**config.mk**
```make
export PLATFORM = ihp-sg13g2
export DESIGN_NAME = serial_adder_ctrl_flat
export DESIGN_NICKNAME = d
export VERILOG_FILES = /design/src/rtl/serial_adder_ctrl_pkg.sv /design/src/rtl/serial_adder_ctrl_if.sv /design/src/rtl/serial_adder_ctrl_fa.sv /design/src/rtl/serial_adder_ctrl.sv /design/src/flat_wrapper.sv
export SDC_FILE = /design/constraint.sdc
export NUM_CORES = 1
export LEC_CHECK = 0
export BUFFER_PORTS_ARGS = -buffer_cell sg13g2_buf_1
export CAP_MARGIN = 20
export CORE_ASPECT_RATIO = 0.6
export CORE_MARGIN = 20
export CORE_UTILIZATION = 33
export DETAILED_ROUTE_END_ITERATION = 8
export RECOVER_POWER = 25
export SLEW_MARGIN = 20
export SYNTH_ARGS = -nofsm -noshare
export SYNTH_HDL_FRONTEND = slang
export SYNTH_SLANG_ARGS = --single-unit
```
**constraint.sdc**
```tcl
create_clock -name i_clk -period 1 [get_ports i_clk]
set_input_delay 0.2 -clock i_clk [delete_from_list [all_inputs] [get_ports i_clk]]
set_output_delay 0.2 -clock i_clk [all_outputs]
set_load 0.05 [all_outputs]
```
**src/rtl/serial_adder_ctrl_pkg.sv**
```systemverilog
// Shared types and constants for the serial adder controller.
// Build option: SERIAL_ADDER_SUB_EN adds the op_sub input and subtract mode.
package serial_adder_ctrl_pkg;

  localparam int unsigned DefaultWidth = 8;

  typedef enum logic [1:0] {
    StIdle,
    StRun,
    StDone
  } state_e;

endpackage

```
**src/rtl/serial_adder_ctrl_if.sv**
```systemverilog
// Request/result bundle between a requester (master) and the serial adder (slave).
// Build option: SERIAL_ADDER_SUB_EN adds the op_sub request bit.
interface serial_adder_ctrl_if
  import serial_adder_ctrl_pkg::*;
#(
  parameter int unsigned WIDTH = DefaultWidth
) ();

  logic             start;
  logic [WIDTH-1:0] a;
  logic [WIDTH-1:0] b;
`ifdef SERIAL_ADDER_SUB_EN
  logic             op_sub;
`endif
  logic             busy;
  logic             done;
  logic [WIDTH-1:0] sum;
  logic             cout;
  logic             ovf;

  modport master (
`ifdef SERIAL_ADDER_SUB_EN
    output op_sub,
`endif
    output start, a, b,
    input  busy, done, sum, cout, ovf
  );

  modport slave (
`ifdef SERIAL_ADDER_SUB_EN
    input  op_sub,
`endif
    input  start, a, b,
    output busy, done, sum, cout, ovf
  );

endinterface

```
**src/rtl/serial_adder_ctrl_fa.sv**
```systemverilog
// 1-bit full adder: the only arithmetic element of the serial datapath.
module serial_adder_ctrl_fa (
  input  logic i_a,
  input  logic i_b,
  input  logic i_ci,
  output logic o_s,
  output logic o_co
);

  logic w_p;

  assign w_p  = i_a ^ i_b;
  assign o_s  = w_p ^ i_ci;
  assign o_co = (i_a & i_b) | (i_ci & w_p);

endmodule

```
**src/rtl/serial_adder_ctrl.sv**
```systemverilog
// Bit-serial adder controller: one result bit per cycle, LSB first, through a single
// full adder. Latency is WIDTH+1 edges from the accepted start to the done pulse.
// Build option: SERIAL_ADDER_SUB_EN enables A-B (B inverted, carry preset to 1).
module serial_adder_ctrl
  import serial_adder_ctrl_pkg::*;
#(
  parameter int unsigned WIDTH = DefaultWidth
) (
  input  logic               i_clk,
  input  logic               i_rst,
  serial_adder_ctrl_if.slave io_bus
);

  localparam int unsigned   CntW    = (WIDTH > 1) ? $clog2(WIDTH) : 1;
  localparam logic [CntW-1:0] CntLast = CntW'(WIDTH - 1);

  state_e          r_state;
  logic [WIDTH-1:0] r_a;
  logic [WIDTH-1:0] r_b;
  logic [WIDTH-1:0] r_sum;
  logic [CntW-1:0]  r_cnt;
  logic             r_carry;
  logic             r_busy;
  logic             r_done;
  logic             r_cout;
  logic             r_ovf;

  logic w_fa_b;
  logic w_fa_s;
  logic w_fa_co;
  logic w_carry_init;

`ifdef SERIAL_ADDER_SUB_EN
  logic r_sub;

  // Subtract is A + ~B + 1: invert B per bit and preset the carry.
  assign w_fa_b       = r_b[0] ^ r_sub;
  assign w_carry_init = io_bus.op_sub;
`else
  assign w_fa_b       = r_b[0];
  assign w_carry_init = 1'b0;
`endif

  serial_adder_ctrl_fa u_fa (
    .i_a  (r_a[0]),
    .i_b  (w_fa_b),
    .i_ci (r_carry),
    .o_s  (w_fa_s),
    .o_co (w_fa_co)
  );

  // FSM, operand/result shifters and registered outputs.
  always_ff @(posedge i_clk) begin
    if (i_rst) begin
      r_state <= StIdle;
      r_a     <= '0;
      r_b     <= '0;
      r_sum   <= '0;
      r_cnt   <= '0;
      r_carry <= 1'b0;
      r_busy  <= 1'b0;
      r_done  <= 1'b0;
      r_cout  <= 1'b0;
      r_ovf   <= 1'b0;
`ifdef SERIAL_ADDER_SUB_EN
      r_sub   <= 1'b0;
`endif
    end else begin
      r_done <= 1'b0;
      unique case (r_state)
        StIdle: begin
          if (io_bus.start) begin
            r_a     <= io_bus.a;
            r_b     <= io_bus.b;
            r_cnt   <= '0;
            r_carry <= w_carry_init;
            r_busy  <= 1'b1;
            r_state <= StRun;
`ifdef SERIAL_ADDER_SUB_EN
            r_sub   <= io_bus.op_sub;
`endif
          end
        end
        StRun: begin
          r_a     <= r_a >> 1;
          r_b     <= r_b >> 1;
          r_sum   <= {w_fa_s, r_sum[WIDTH-1:1]};
          r_carry <= w_fa_co;
          if (r_cnt == CntLast) begin
            // MSB step: r_carry is the carry into the MSB, w_fa_co the carry out.
            r_cnt   <= '0;
            r_cout  <= w_fa_co;
            r_ovf   <= r_carry ^ w_fa_co;
            r_done  <= 1'b1;
            r_state <= StDone;
          end else begin
            r_cnt <= r_cnt + 1'b1;
          end
        end
        StDone: begin
          r_busy  <= 1'b0;
          r_state <= StIdle;
        end
        default: begin
          r_busy  <= 1'b0;
          r_state <= StIdle;
        end
      endcase
    end
  end

  assign io_bus.busy = r_busy;
  assign io_bus.done = r_done;
  assign io_bus.sum  = r_sum;
  assign io_bus.cout = r_cout;
  assign io_bus.ovf  = r_ovf;

endmodule

```
**src/flat_wrapper.sv**
```systemverilog
// flat-port wrapper written by rule: the top's interface ports become plain ports
module serial_adder_ctrl_flat import serial_adder_ctrl_pkg::*;
#(
  parameter int unsigned WIDTH = DefaultWidth
)
  (i_clk, i_rst, io_bus_start, io_bus_a, io_bus_b, io_bus_busy, io_bus_done, io_bus_sum, io_bus_cout, io_bus_ovf);
  serial_adder_ctrl_if #(.WIDTH(WIDTH)) io_bus_i ();
  input  logic i_clk;
  input  logic i_rst;
  input wire logic [$bits(io_bus_i.start)-1:0] io_bus_start;
  input wire logic [$bits(io_bus_i.a)-1:0] io_bus_a;
  input wire logic [$bits(io_bus_i.b)-1:0] io_bus_b;
  output wire logic [$bits(io_bus_i.busy)-1:0] io_bus_busy;
  output wire logic [$bits(io_bus_i.done)-1:0] io_bus_done;
  output wire logic [$bits(io_bus_i.sum)-1:0] io_bus_sum;
  output wire logic [$bits(io_bus_i.cout)-1:0] io_bus_cout;
  output wire logic [$bits(io_bus_i.ovf)-1:0] io_bus_ovf;
  assign io_bus_i.start = io_bus_start;
  assign io_bus_i.a = io_bus_a;
  assign io_bus_i.b = io_bus_b;
  assign io_bus_busy = io_bus_i.busy;
  assign io_bus_done = io_bus_i.done;
  assign io_bus_sum = io_bus_i.sum;
  assign io_bus_cout = io_bus_i.cout;
  assign io_bus_ovf = io_bus_i.ovf;
  serial_adder_ctrl #(.WIDTH(WIDTH)) u_core (.i_clk(i_clk), .i_rst(i_rst), .io_bus(io_bus_i));
endmodule
```
# After elaboration in Yosys (flattened, before gate mapping)
# Index checks and enable logic that the tools add are counted.
# classes
add_sub_neg,1
eq_ne,4
muxes,15
bitwise,7
reduce_logical,7
# ops
operator,count
8-bit one-hot mux with 2 select lines,2
8-bit 2-to-1 mux,2
2-bit AND reduction,4
3-bit 2-to-1 mux,2
3-bit one-hot mux with 2 select lines,1
2-bit 2-to-1 mux,2
1-bit one-hot mux with 2 select lines,2
2-bit one-hot mux with 2 select lines,1
"3-bit by 1-bit adder with 3-bit output, second input constant",1
"3-bit == test, second input constant",1
1-bit 2-to-1 mux,3
1-bit bitwise XOR,3
1-bit AND,2
"2-bit by 1-bit == test with 1-bit output, second input constant",1
2-bit zero test,1
"2-bit by 1-bit inequality test with 1-bit output, second input constant",1
"2-bit inequality test, second input constant",1
2-bit nonzero test,1
2-bit OR reduction,1
1-bit NOT,1
1-bit bitwise OR,1
# word_totals
ff_bits,34
out_inout_bits,12
word_cells,44

# Depth between registers and ports, before layout
# Gate-level depths: netlist (run 1).
# logic_depth
ltp_word,4
ltp_mapped,7

# By module
# Synthesis (run 1) repeated with hierarchy kept, for this count alone.
# unflattened
hier_cells,173
area_unflattened_um2,2928.3
# modules_own_cells
mod,instances,cells_each,area_each_um2,seq_area_each_um2
serial_adder_ctrl,1,168,2875.6,1665.6
serial_adder_ctrl_fa,1,5,52.6,0.0

# Worst setup path before layout (run 1)
# Ideal clock, no wire load.
# synth_timing
path_type,register to register
startpoint,reg u_core.r_state[0]
endpoint,"reg u_core.r_ovf, in the netlist u_core.io_bus.ovf"
setup_ps,123
arrival_ps,708
required_time_ps,877
setup_slack_ps,169
stages_incl_launch_ff,5
period_less_slack_ps,831
path_cell_list,dfrbpq_1 > nand4_1 > nor2_2 > and3_1 > nor3_2
# synth_between
elab_chain_len,2
# synth_lines
element,line,source
"start, declared",serial_adder_ctrl.sv:17,state_e r_state;
"start signal, assigned",serial_adder_ctrl.sv:55,r_state <= StIdle;
"start signal, assigned",serial_adder_ctrl.sv:78,r_state <= StRun;
"start signal, assigned",serial_adder_ctrl.sv:95,r_state <= StDone;
2-bit by 1-bit == test with 1-bit output,serial_adder_ctrl.sv:70,unique case (r_state)
2-bit AND reduction (no source line),--,
"end signal, assigned",serial_adder_ctrl.sv:93,r_ovf <= r_carry ^ w_fa_co;
"end, declared",serial_adder_ctrl.sv:26,logic r_ovf;
# No other way between the ends.
# A chain may end at the register's enable or synchronous reset.

# Worst setup path in the final report (run 1)
# layout_timing
startpoint,reg u_core.r_state[1]
endpoint,reg u_core.r_b[0]
# layout_between
elab_chain_len,3
word_cells_on_any_way,6
cone_classes,eq/ne: 2; mux: 1; reduce/logical: 3
# layout_lines
element,line,source
2-bit by 1-bit == test with 1-bit output or 2-bit zero test (tied branches),serial_adder_ctrl.sv:70,
2-bit nonzero test (no source line) or 2-bit inequality test (tied branches),--,
2-bit AND reduction (no source line),--,
"end signal, assigned",serial_adder_ctrl.sv:74,r_b <= io_bus.b;
"end signal, assigned",serial_adder_ctrl.sv:86,r_b <= r_b >> 1;
"end, declared",serial_adder_ctrl.sv:19,logic [WIDTH-1:0] r_b;
# Several ways; a longest one is shown, not always the timed one.

==> impl_metrics.toml, run 1 <==
[routing]
metal3_length_um = 2610
firstDrtPassIters = 4
dr_wl_metal4_um = 3
drt_first_iter_violations = 73
wl_metal2_um = 2970
wl_per_cell_um = 20.7
ant_nets = 0
drc_errors = 0
via_per_inst = 5.06
routed_wl_um = 5580
vias = 1365

[global_route]
grt_max_degree = 9
grt_pass1_vias = 1536
antenna_found_initial = 0
gr-total-overflow = 0
grt_pass1_wl_um = 9420
grt_use_total_pct = 4.67

[synthesis]
yosysTopAreaCell = "dfrbpq_1"
seq_area_frac_synth_pct = 55.1
synth-seq-cells = 34
synth_area_leaders = "dfrbpq_1 (55%), nand2_1 (7.7%), a21oi_1 (7.2%), a221oi_1 (6.2%), buf_8 (4.7%)"
synth.most_common_cell = "dfrbpq_1"
syn_area_mm2 = 0.00302
synth.top_cells.by_count = "dfrbpq_1 (34), nand2_1 (32), a21oi_1 (24)"
synthFlopType = "dfrbpq_1"
synthCells = 173
postSynthAreaPerCell_um2 = 17.5
ys_types = 25
synth_top_area_share_pct = 55.1
yosysWarnings = 1

[die]
start_util_pct = 36.0
fp.dieW_um = 164
num_rows = 18
dieHeight_um = 114
tap_cells = 0
fp.coreArea_mm2 = 0.00839
io_pins = 31
fp.dieArea_mm2 = 0.0187

[clocking]
clk_path_buf_depth = 2
ctsHoldBuffers = 0
cts_buffers = 9
cts_tree = "done"
clk_latency_ns = 0.23
clock_sinks = 34
path_clk_slew_ns = 0.04
root_buffer = "buf_4"
htree_num_levels = 3

[setup_path]
crit_top_cell = "buf_2"
critical_path.top_delay_family = "buffers and inverters"
crit_buf_inv = 3
cp-end-kind = "flop"
arrival_ns = 0.99
cp-start-kind = "flop"
crit_fanout = 7
cp_data_required_time_ns = 1.08
crit_type = "reg2reg"
crit_chain = "inv_2 > o21ai_1 > buf_2 > buf_2 > a21oi_1 > a221oi_1"
cp_slowest_cell = "dfrbpq_1"
cpPeakStageDelay_ns = 0.22

[final_layout]
area_delta_synth_final_pct = 24.6
drive_above_1_share_pct = 10.7
n_antenna_cell = 0
nNetsFinal = 285

[power_and_ir_drop]
power_density_mw_per_mm2 = 760
p_leak_nw = 301
peakVddDrop_v = 0.0128
power_mw = 2.87

[run]
cap_viol_max_count = 0

[placed_design]
dpl_worst_slack_ns = -0.00678
gp_congestion = 0.482
portBuffers = 30
dp_hpwl_um = 4350

[sta]
period_needed_ns = 0.909
hold_violations = 0
setup-tns-final_ns = 0
timing.slew.headroom_pct = 91.0
fin_ws_ns = 0.0914
fmax_mhz = 1100
period_share_pct = 90.9
setup_violations = 0
drv_fanout = 0
rsz0062_at_grt = "no"
drv_slew = 0
worst_pin_slew_ns = 0.225
fin_skew_ns = 0.00493

[hold_path]
hold_path.class = "in2reg"

[outcome]
outcome = "finished, final reports clean"
-- cell families (layout without fill, tap and decap cells) --
| group | count (synthesis) | after routing | synth area share [%] |
|---|---|---|---|
| muxes | 3 | 3 | 1.80 |
| DFF | 34 | 34 | 55.1 |
| xor gates and xnor gates | 2 | 2 | 0.960 |
| and+or+nand+nor | 59 | 59 | 16.0 |
| buffers and inverters | 29 | 93 | 9.66 |
| AOI/OAI and AO/OA | 45 | 45 | 16.3 |
| other | 1 | 34 | 0.240 |
-- worst min-delay path: stages --
cell	delay [ns]
buf_1	0.05
nand2_1	0.03
a221oi_1	0.05
-- area by class of cell --
cell class                      instances  area [µm²]
Inverter                               16        88.9
Timing Repair Buffer                   62         543
Sequential cell                        34        1670
Multi-Input combinational cell        109        1060
Fill cell                             530        4620
Clock inverter                          6        32.7
Tie cell                               34         247
Clock buffer                            9         131
-- layout by cell type (no fill, tap or decap), types with 2 or more instances in the layout --
master and count:
buf_2 7, mux2_1 3, a22oi_1 5, a21oi_1 24
buf_8 4, buf_1 49, dfrbpq_1 33, tiehi 34
and3_1 2, buf_4 11, nor2_1 13, nand2_1 32
inv_1 21, xnor2_1 2, a221oi_1 13, nor2_2 2
o21ai_1 2, nor3_1 5
-- where the power goes --
| group | internal (mW) | total, mW | switching (mW) |
|---|---|---|---|
| combinational | 0.102 | 0.237 | 0.135 |
| sequential | 1.91 | 1.94 | 0.0283 |
| clock | 0.347 | 0.688 | 0.340 |
| total | 2.36 | 2.87 | 0.504 |
-- final timing paths --
kind,startpoint,endpoint,slack [ns],depth (start not counted)
worst min register to register,u_core.io_bus.busy,u_core.io_bus.busy,0.29,2
worst min-delay path,io_bus_a[6],u_core.r_a[6],0.14,3
worst max-delay path,u_core.r_state[1],u_core.r_b[0],0.09,6
worst max register to register,u_core.r_state[1],u_core.r_b[0],0.09,6
-- flip-flops by register name (all words and copies together), names as in the netlist --
name                cells
u_core.io_bus.cout      1
u_core.r_b              8
u_core.io_bus.done      1
u_core.io_bus.sum       8
u_core.io_bus.busy      1
u_core.r_a              8
u_core.r_state          2
u_core.io_bus.ovf       1
u_core.r_carry          1
u_core.r_cnt            3
-- timing repair --
action	4_1_cts	5_1_grt
endpoints found under the setup margin	1	15
setup buffers	2	2
pin swaps	0	4
resized for setup	0	4
-- metrics by stage --
stage	cells	hold slack (ns)	util [%]	instance area (µm²)
3_5_place_dp	251	0.280	42.5	3570
5_1_grt	270	0.132	44.9	3770
2_1_floorplan	206	0.282	-	3260
6_report	270	0.142	44.9	3770
4_1_cts	268	0.131	44.6	3740
3_3_place_gp	251	0.282	42.5	3570
-- layer usage --
layer / GRT usage, % / part of all wire [%] / vias to the layer above
Metal5: 0 / 0 / -
Metal4: 0 / 0.054 / 0
Metal3: 7.89 / 47 / 2
Metal2: 11.2 / 53 / 591
Metal1: - / - / 772
(Power assumes the default switching activity.)
==> inputs of run 2 (changes only) <==
BUFFER_PORTS_ARGS = default   (was -buffer_cell sg13g2_buf_1)
CORE_ASPECT_RATIO = default   (was 0.6)
DONT_BUFFER_PORTS = 1   (was default)
==> run 2 against run 1 <==
  * Via count down 10%
  * Core utilization down 5.3 points
  * Clock power about the same
  * Die area down 1.3%
  * Sequential cell count unchanged
  * Sequential share of layout area up 4.4 points
  * Global-route usage down 0.64 points
  * Clock-buffer cell count unchanged
  * Critical endpoint is now u_core.r_a[4]
  * Routed wire length down 10%
  * Maximum frequency down 0.37%
  * Critical path depth down 1
==> impl_metrics.toml, run 2 (synthesis results as in run 1) <==
[clocking]
clk_path_buf_depth = 2
path_clk_slew_ns = 0.04
cts_tree = "done"
root_buffer = "buf_4"
cts_buffers = 9
clk_latency_ns = 0.22
htree_num_levels = 3
ctsHoldBuffers = 0
clock_sinks = 34

[routing]
vias = 1227
drt_first_iter_violations = 63
firstDrtPassIters = 4
routed_wl_um = 5000
wl_metal2_um = 2680
via_per_inst = 5.33
metal3_length_um = 2220
dr_wl_metal4_um = 101
ant_nets = 0
drc_errors = 0
wl_per_cell_um = 21.7

[setup_path]
cp-start-kind = "flop"
cp_data_required_time_ns = 1.08
critical_path.top_delay_family = "compound AO/OA/AOI/OAI gates"
cp_slowest_cell = "dfrbpq_2"
crit_fanout = 8
cpPeakStageDelay_ns = 0.20
crit_type = "reg2reg"
cp-end-kind = "flop"
crit_chain = "o21ai_1 > buf_8 > buf_2 > a21oi_1 > a221oi_1"
arrival_ns = 0.99
crit_buf_inv = 2

[outcome]
outcome = "finished, final reports clean"

[sta]
timing.slew.headroom_pct = 89.5
fmax_mhz = 1100
rsz0062_at_grt = "no"
drv_slew = 0
hold_violations = 0
period_needed_ns = 0.912
fin_ws_ns = 0.0881
worst_pin_slew_ns = 0.263
setup_violations = 0
period_share_pct = 91.2
drv_fanout = 0
fin_skew_ns = 0.00371
setup-tns-final_ns = 0

[power_and_ir_drop]
power_mw = 2.81
peakVddDrop_v = 0.00555
p_leak_nw = 338
power_density_mw_per_mm2 = 818

[final_layout]
drive_above_1_share_pct = 10.4
area_delta_synth_final_pct = 13.4
nNetsFinal = 245
mostFrequentLayoutCells = "tiehi (34), dfrbpq_1 (33), nand2_1 (32), a21oi_1 (24), inv_1 (21)"
nFillCells = 549
fin_cells = 230
final_common_cell = "tiehi"
n_antenna_cell = 0

[global_route]
grt_use_total_pct = 4.03
antenna_found_initial = 0
gr-total-overflow = 0
grt_max_degree = 35
grt_pass1_vias = 1280
grt_pass1_wl_um = 7820

[die]
fp.dieW_um = 136
fp.dieArea_mm2 = 0.0184
tap_cells = 0
io_pins = 31
start_util_pct = 34.9
fp.coreArea_mm2 = 0.00867
num_rows = 24
dieHeight_um = 136

[run]
cap_viol_max_count = 0

[placed_design]
gp_congestion = 0.480
dp_hpwl_um = 3800
portBuffers = 0
dpl_worst_slack_ns = 0.0410
dp_cells = 215

[hold_path]
hold_path.class = "in2reg"
run 2: cell count changes in the layout (fill, tap and decap cells not counted):
cell / delta
buf_1: -35
buf_4: -2
buf_8: -2
buf_2: -1
run 2: per-layer routing:
metal / vias up / share of wire (%) / GRT usage (%)
Metal1: 692 / - / -
Metal4: 0 / 2.0 / 0
Metal3: 16 / 44 / 6.42
Metal2: 519 / 54 / 10.1
Metal5: - / 0 / 0
run 2: final cells by class:
cell class              instances  area (µm²)  area share (%)
flip-flops and latches         34        1670            48.6
clock buffers                   9         131            3.81
inverters                      16        88.9            2.59
tie cells                      34         247            7.20
clock inverters                 6        32.7           0.952
multi-input cells             109        1060            30.9
repair buffers                 22         203            5.93
run 2: worst paths after layout:
path | startpoint | depth (start not counted) | slack [ns] | end
setup / recovery | u_core.r_state[0] | 5 | 0.09 | u_core.r_a[4]
hold / removal | i_rst | 1 | 0.03 | u_core.r_a[0]
setup reg to reg | u_core.r_state[0] | 5 | 0.09 | u_core.r_a[4]
hold reg to reg | u_core.io_bus.busy | 2 | 0.29 | u_core.io_bus.busy
run 2: metrics by stage:
| step | util [%] | cell area [µm²] | hold WS, ns |
|---|---|---|---|
| 6_report | 39.6 | 3430 | 0.0308 |
| 5_1_grt | 39.6 | 3430 | 0.0148 |
| 4_1_cts | 39.5 | 3420 | 0.0378 |
| 3_5_place_dp | 37.6 | 3260 | 0.273 |
| 3_3_place_gp | 37.6 | 3260 | 0.275 |
| 2_1_floorplan | - | 3260 | 0.282 |
run 2: power breakdown:
| part | internal, mW | total [mW] | switching, mW |
|---|---|---|---|
| registers | 1.91 | 1.94 | 0.0299 |
| logic | 0.0711 | 0.177 | 0.106 |
| clock network | 0.347 | 0.687 | 0.339 |
| total | 2.33 | 2.81 | 0.475 |
run 2: what timing repair did:
action                                  CTS  global route
setup buffers                             0             0
endpoints found under the setup margin    0            20
gates resized for setup                   0             4
==> inputs of run 3 (changes only) <==
CELL_PAD_IN_SITES_DETAIL_PLACEMENT = 1   (was default)
CELL_PAD_IN_SITES_GLOBAL_PLACEMENT = 2   (was default)
CTS_CLUSTER_DIAMETER = 200   (was default)
PLACE_DENSITY_LB_ADDON = 0.1   (was default)
==> run 3 against run 2 <==
  * Design area up 3.7%
  * Final cell count grew 6.1%
  * Highest routed layer unchanged
  * First-iteration DRC count up 13%
  * Register-to-register slack got worse by 0.04 ns
  * Clock skew hardly changed
  * Non-clock buffer count rose by 14
  * Critical path type unchanged
  * Sequential power about the same
==> impl_metrics.toml, run 3 (synthesis results as in run 1) <==
[outcome]
outcome = "finished, final reports clean"

[final_layout]
fin_cells = 244
nNetsFinal = 259
n_antenna_cell = 0
mostFrequentLayoutCells = "dfrbpq_1 (34), tiehi (34), nand2_1 (32), buf_1 (27), a21oi_1 (24)"
area_delta_synth_final_pct = 17.6
drive_above_1_share_pct = 9.84
final_area_mm2 = 0.00356

[routing]
wl_per_cell_um = 23.3
ant_nets = 0
dr_wl_metal4_um = 14
vias = 1252
drc_errors = 0
via_per_inst = 5.13
drt_first_iter_violations = 71
routed_wl_um = 5690
wl_metal2_um = 3320
firstDrtPassIters = 4
metal3_length_um = 2350

[setup_path]
cp-end-kind = "flop"
r2r_end = "u_core.r_a[4]"
crit_type = "reg2reg"
arrival_ns = 1.03
crit_path_start = "u_core.r_state[0]"
crit_path_end = "u_core.r_a[4]"
crit_fanout = 6
rr_startpoint = "u_core.r_state[0]"
rrSetupSlack_ns = 0.05
cp-start-kind = "flop"
rr_worst_depth = 6
cp_data_required_time_ns = 1.09

[power_and_ir_drop]
peakVddDrop_v = 0.00684
p_int_mw = 2.34
combPwrFrac_pct = 7.1
pwr-share-seq_pct = 68.8
p_switching_mw = 0.476
p_leak_nw = 311
swShare_pct = 16.9
power_density_mw_per_mm2 = 793
clockPowerShare_pct = 24.1

[hold_path]
hold_path_depth = 1
hold_path.class = "in2reg"

[placed_design]
portBuffers = 0
placed_cell_area_mm2 = 0.00332
gp_congestion = 0.486
dp_hpwl_um = 4370
dp_cells = 220

[sta]
fin_skew_ns = 0.00417
worst_pin_slew_ns = 0.228
period_share_pct = 94.7
period_needed_ns = 0.947
setup_violations = 0
hold_violations = 0
rsz0062_at_grt = "yes"
drv_slew = 0
worst_hold_slack_ns = 0.0250
drv_fanout = 0
fmax_mhz = 1060
timing.slew.headroom_pct = 90.9

[die]
fp.coreArea_mm2 = 0.00867
start_util_pct = 34.9
dieHeight_um = 136
tap_cells = 0
fp.dieW_um = 136
fp.dieArea_mm2 = 0.0184
io_pins = 31
num_rows = 24

[global_route]
grt_use_total_pct = 4.65
grt_pass1_vias = 1395
grt_max_degree = 35
antenna_found_initial = 0
grt_pass1_wl_um = 9040
gr-total-overflow = 0

[clocking]
clk_path_buf_depth = 2
clk_latency_ns = 0.22
path_clk_slew_ns = 0.04
clock_sinks = 34
cts_buffers = 9
root_buffer = "buf_4"
htree_num_levels = 3
cts_tree = "done"

[run]
cap_viol_max_count = 0
-- run 3: cell count changes in the layout (fill, tap and decap cells not counted), sizes merged --
cell	previous run	this run
buf	31	45
-- run 3: cell type report --
cell class                      count  area, µm²
Timing Repair Buffer               36        332
Fill cell                         622       5110
Inverter                           16       88.9
Tie cell                           34        247
Clock buffer                        9        131
Multi-Input combinational cell    109       1060
Clock inverter                      6       32.7
Sequential cell                    34       1670
-- run 3: per-stage QoR --
stage	setup slack [ns]	utilization, %	power [mW]	setup TNS (ns)
after floorplan	0.169	-	2.12	0
after global placement	0.0564	38.3	2.14	0
after detailed placement	0.0120	38.3	2.15	0
after CTS	0.00116	40.3	2.84	0
after global routing	-0.0350	41.0	2.93	-0.118
final	0.0527	41.0	2.82	0
-- run 3: layer usage --
| layer | share of wire, % | global-route usage (%) |
|---|---|---|
| Metal2 | 58 | 12.6 |
| Metal3 | 41 | 6.76 |
| Metal4 | 0.25 | 0 |
| Metal5 | 0 | 0 |
-- run 3: critical path, cell delays in order, from the launching register on --
cell and delay, ns:
dfrbpq_1 0.20, o21ai_1 0.16, buf_8 0.12, buf_1 0.08
buf_1 0.08, a21oi_1 0.04, a221oi_1 0.13
-- run 3: power by group through the flow --
stage | clock, mW | sequential [mW] | combinational, mW
finish | 0.679 | 1.94 | 0.199
global route | 0.762 | 1.94 | 0.227
CTS | 0.708 | 1.94 | 0.190
detailed placement | 0 | 1.96 | 0.188
global placement | 0 | 1.96 | 0.183
floorplan | 0 | 1.96 | 0.154
-- run 3: worst min-delay path by stage --
stage / startpoint / end / slack (ns)
2_1_floorplan: u_core.r_a[1] / u_core.r_a[1] / 0.28
3_3_place_gp: i_rst / u_core.io_bus.sum[6] / 0.27
3_5_place_dp: i_rst / u_core.io_bus.sum[1] / 0.27
4_1_cts: i_rst / u_core.io_bus.sum[1] / 0.03
5_1_grt: i_rst / u_core.io_bus.sum[1] / 0.01
6_report: i_rst / u_core.io_bus.sum[1] / 0.02
-- run 3: repair_timing --
action                     CTS  global route
resized for setup            0             2
setup endpoints to repair    1            12
setup buffers                1             8
hold buffers                 0             0
hold endpoints to repair     0             0
pin swaps                    2             4
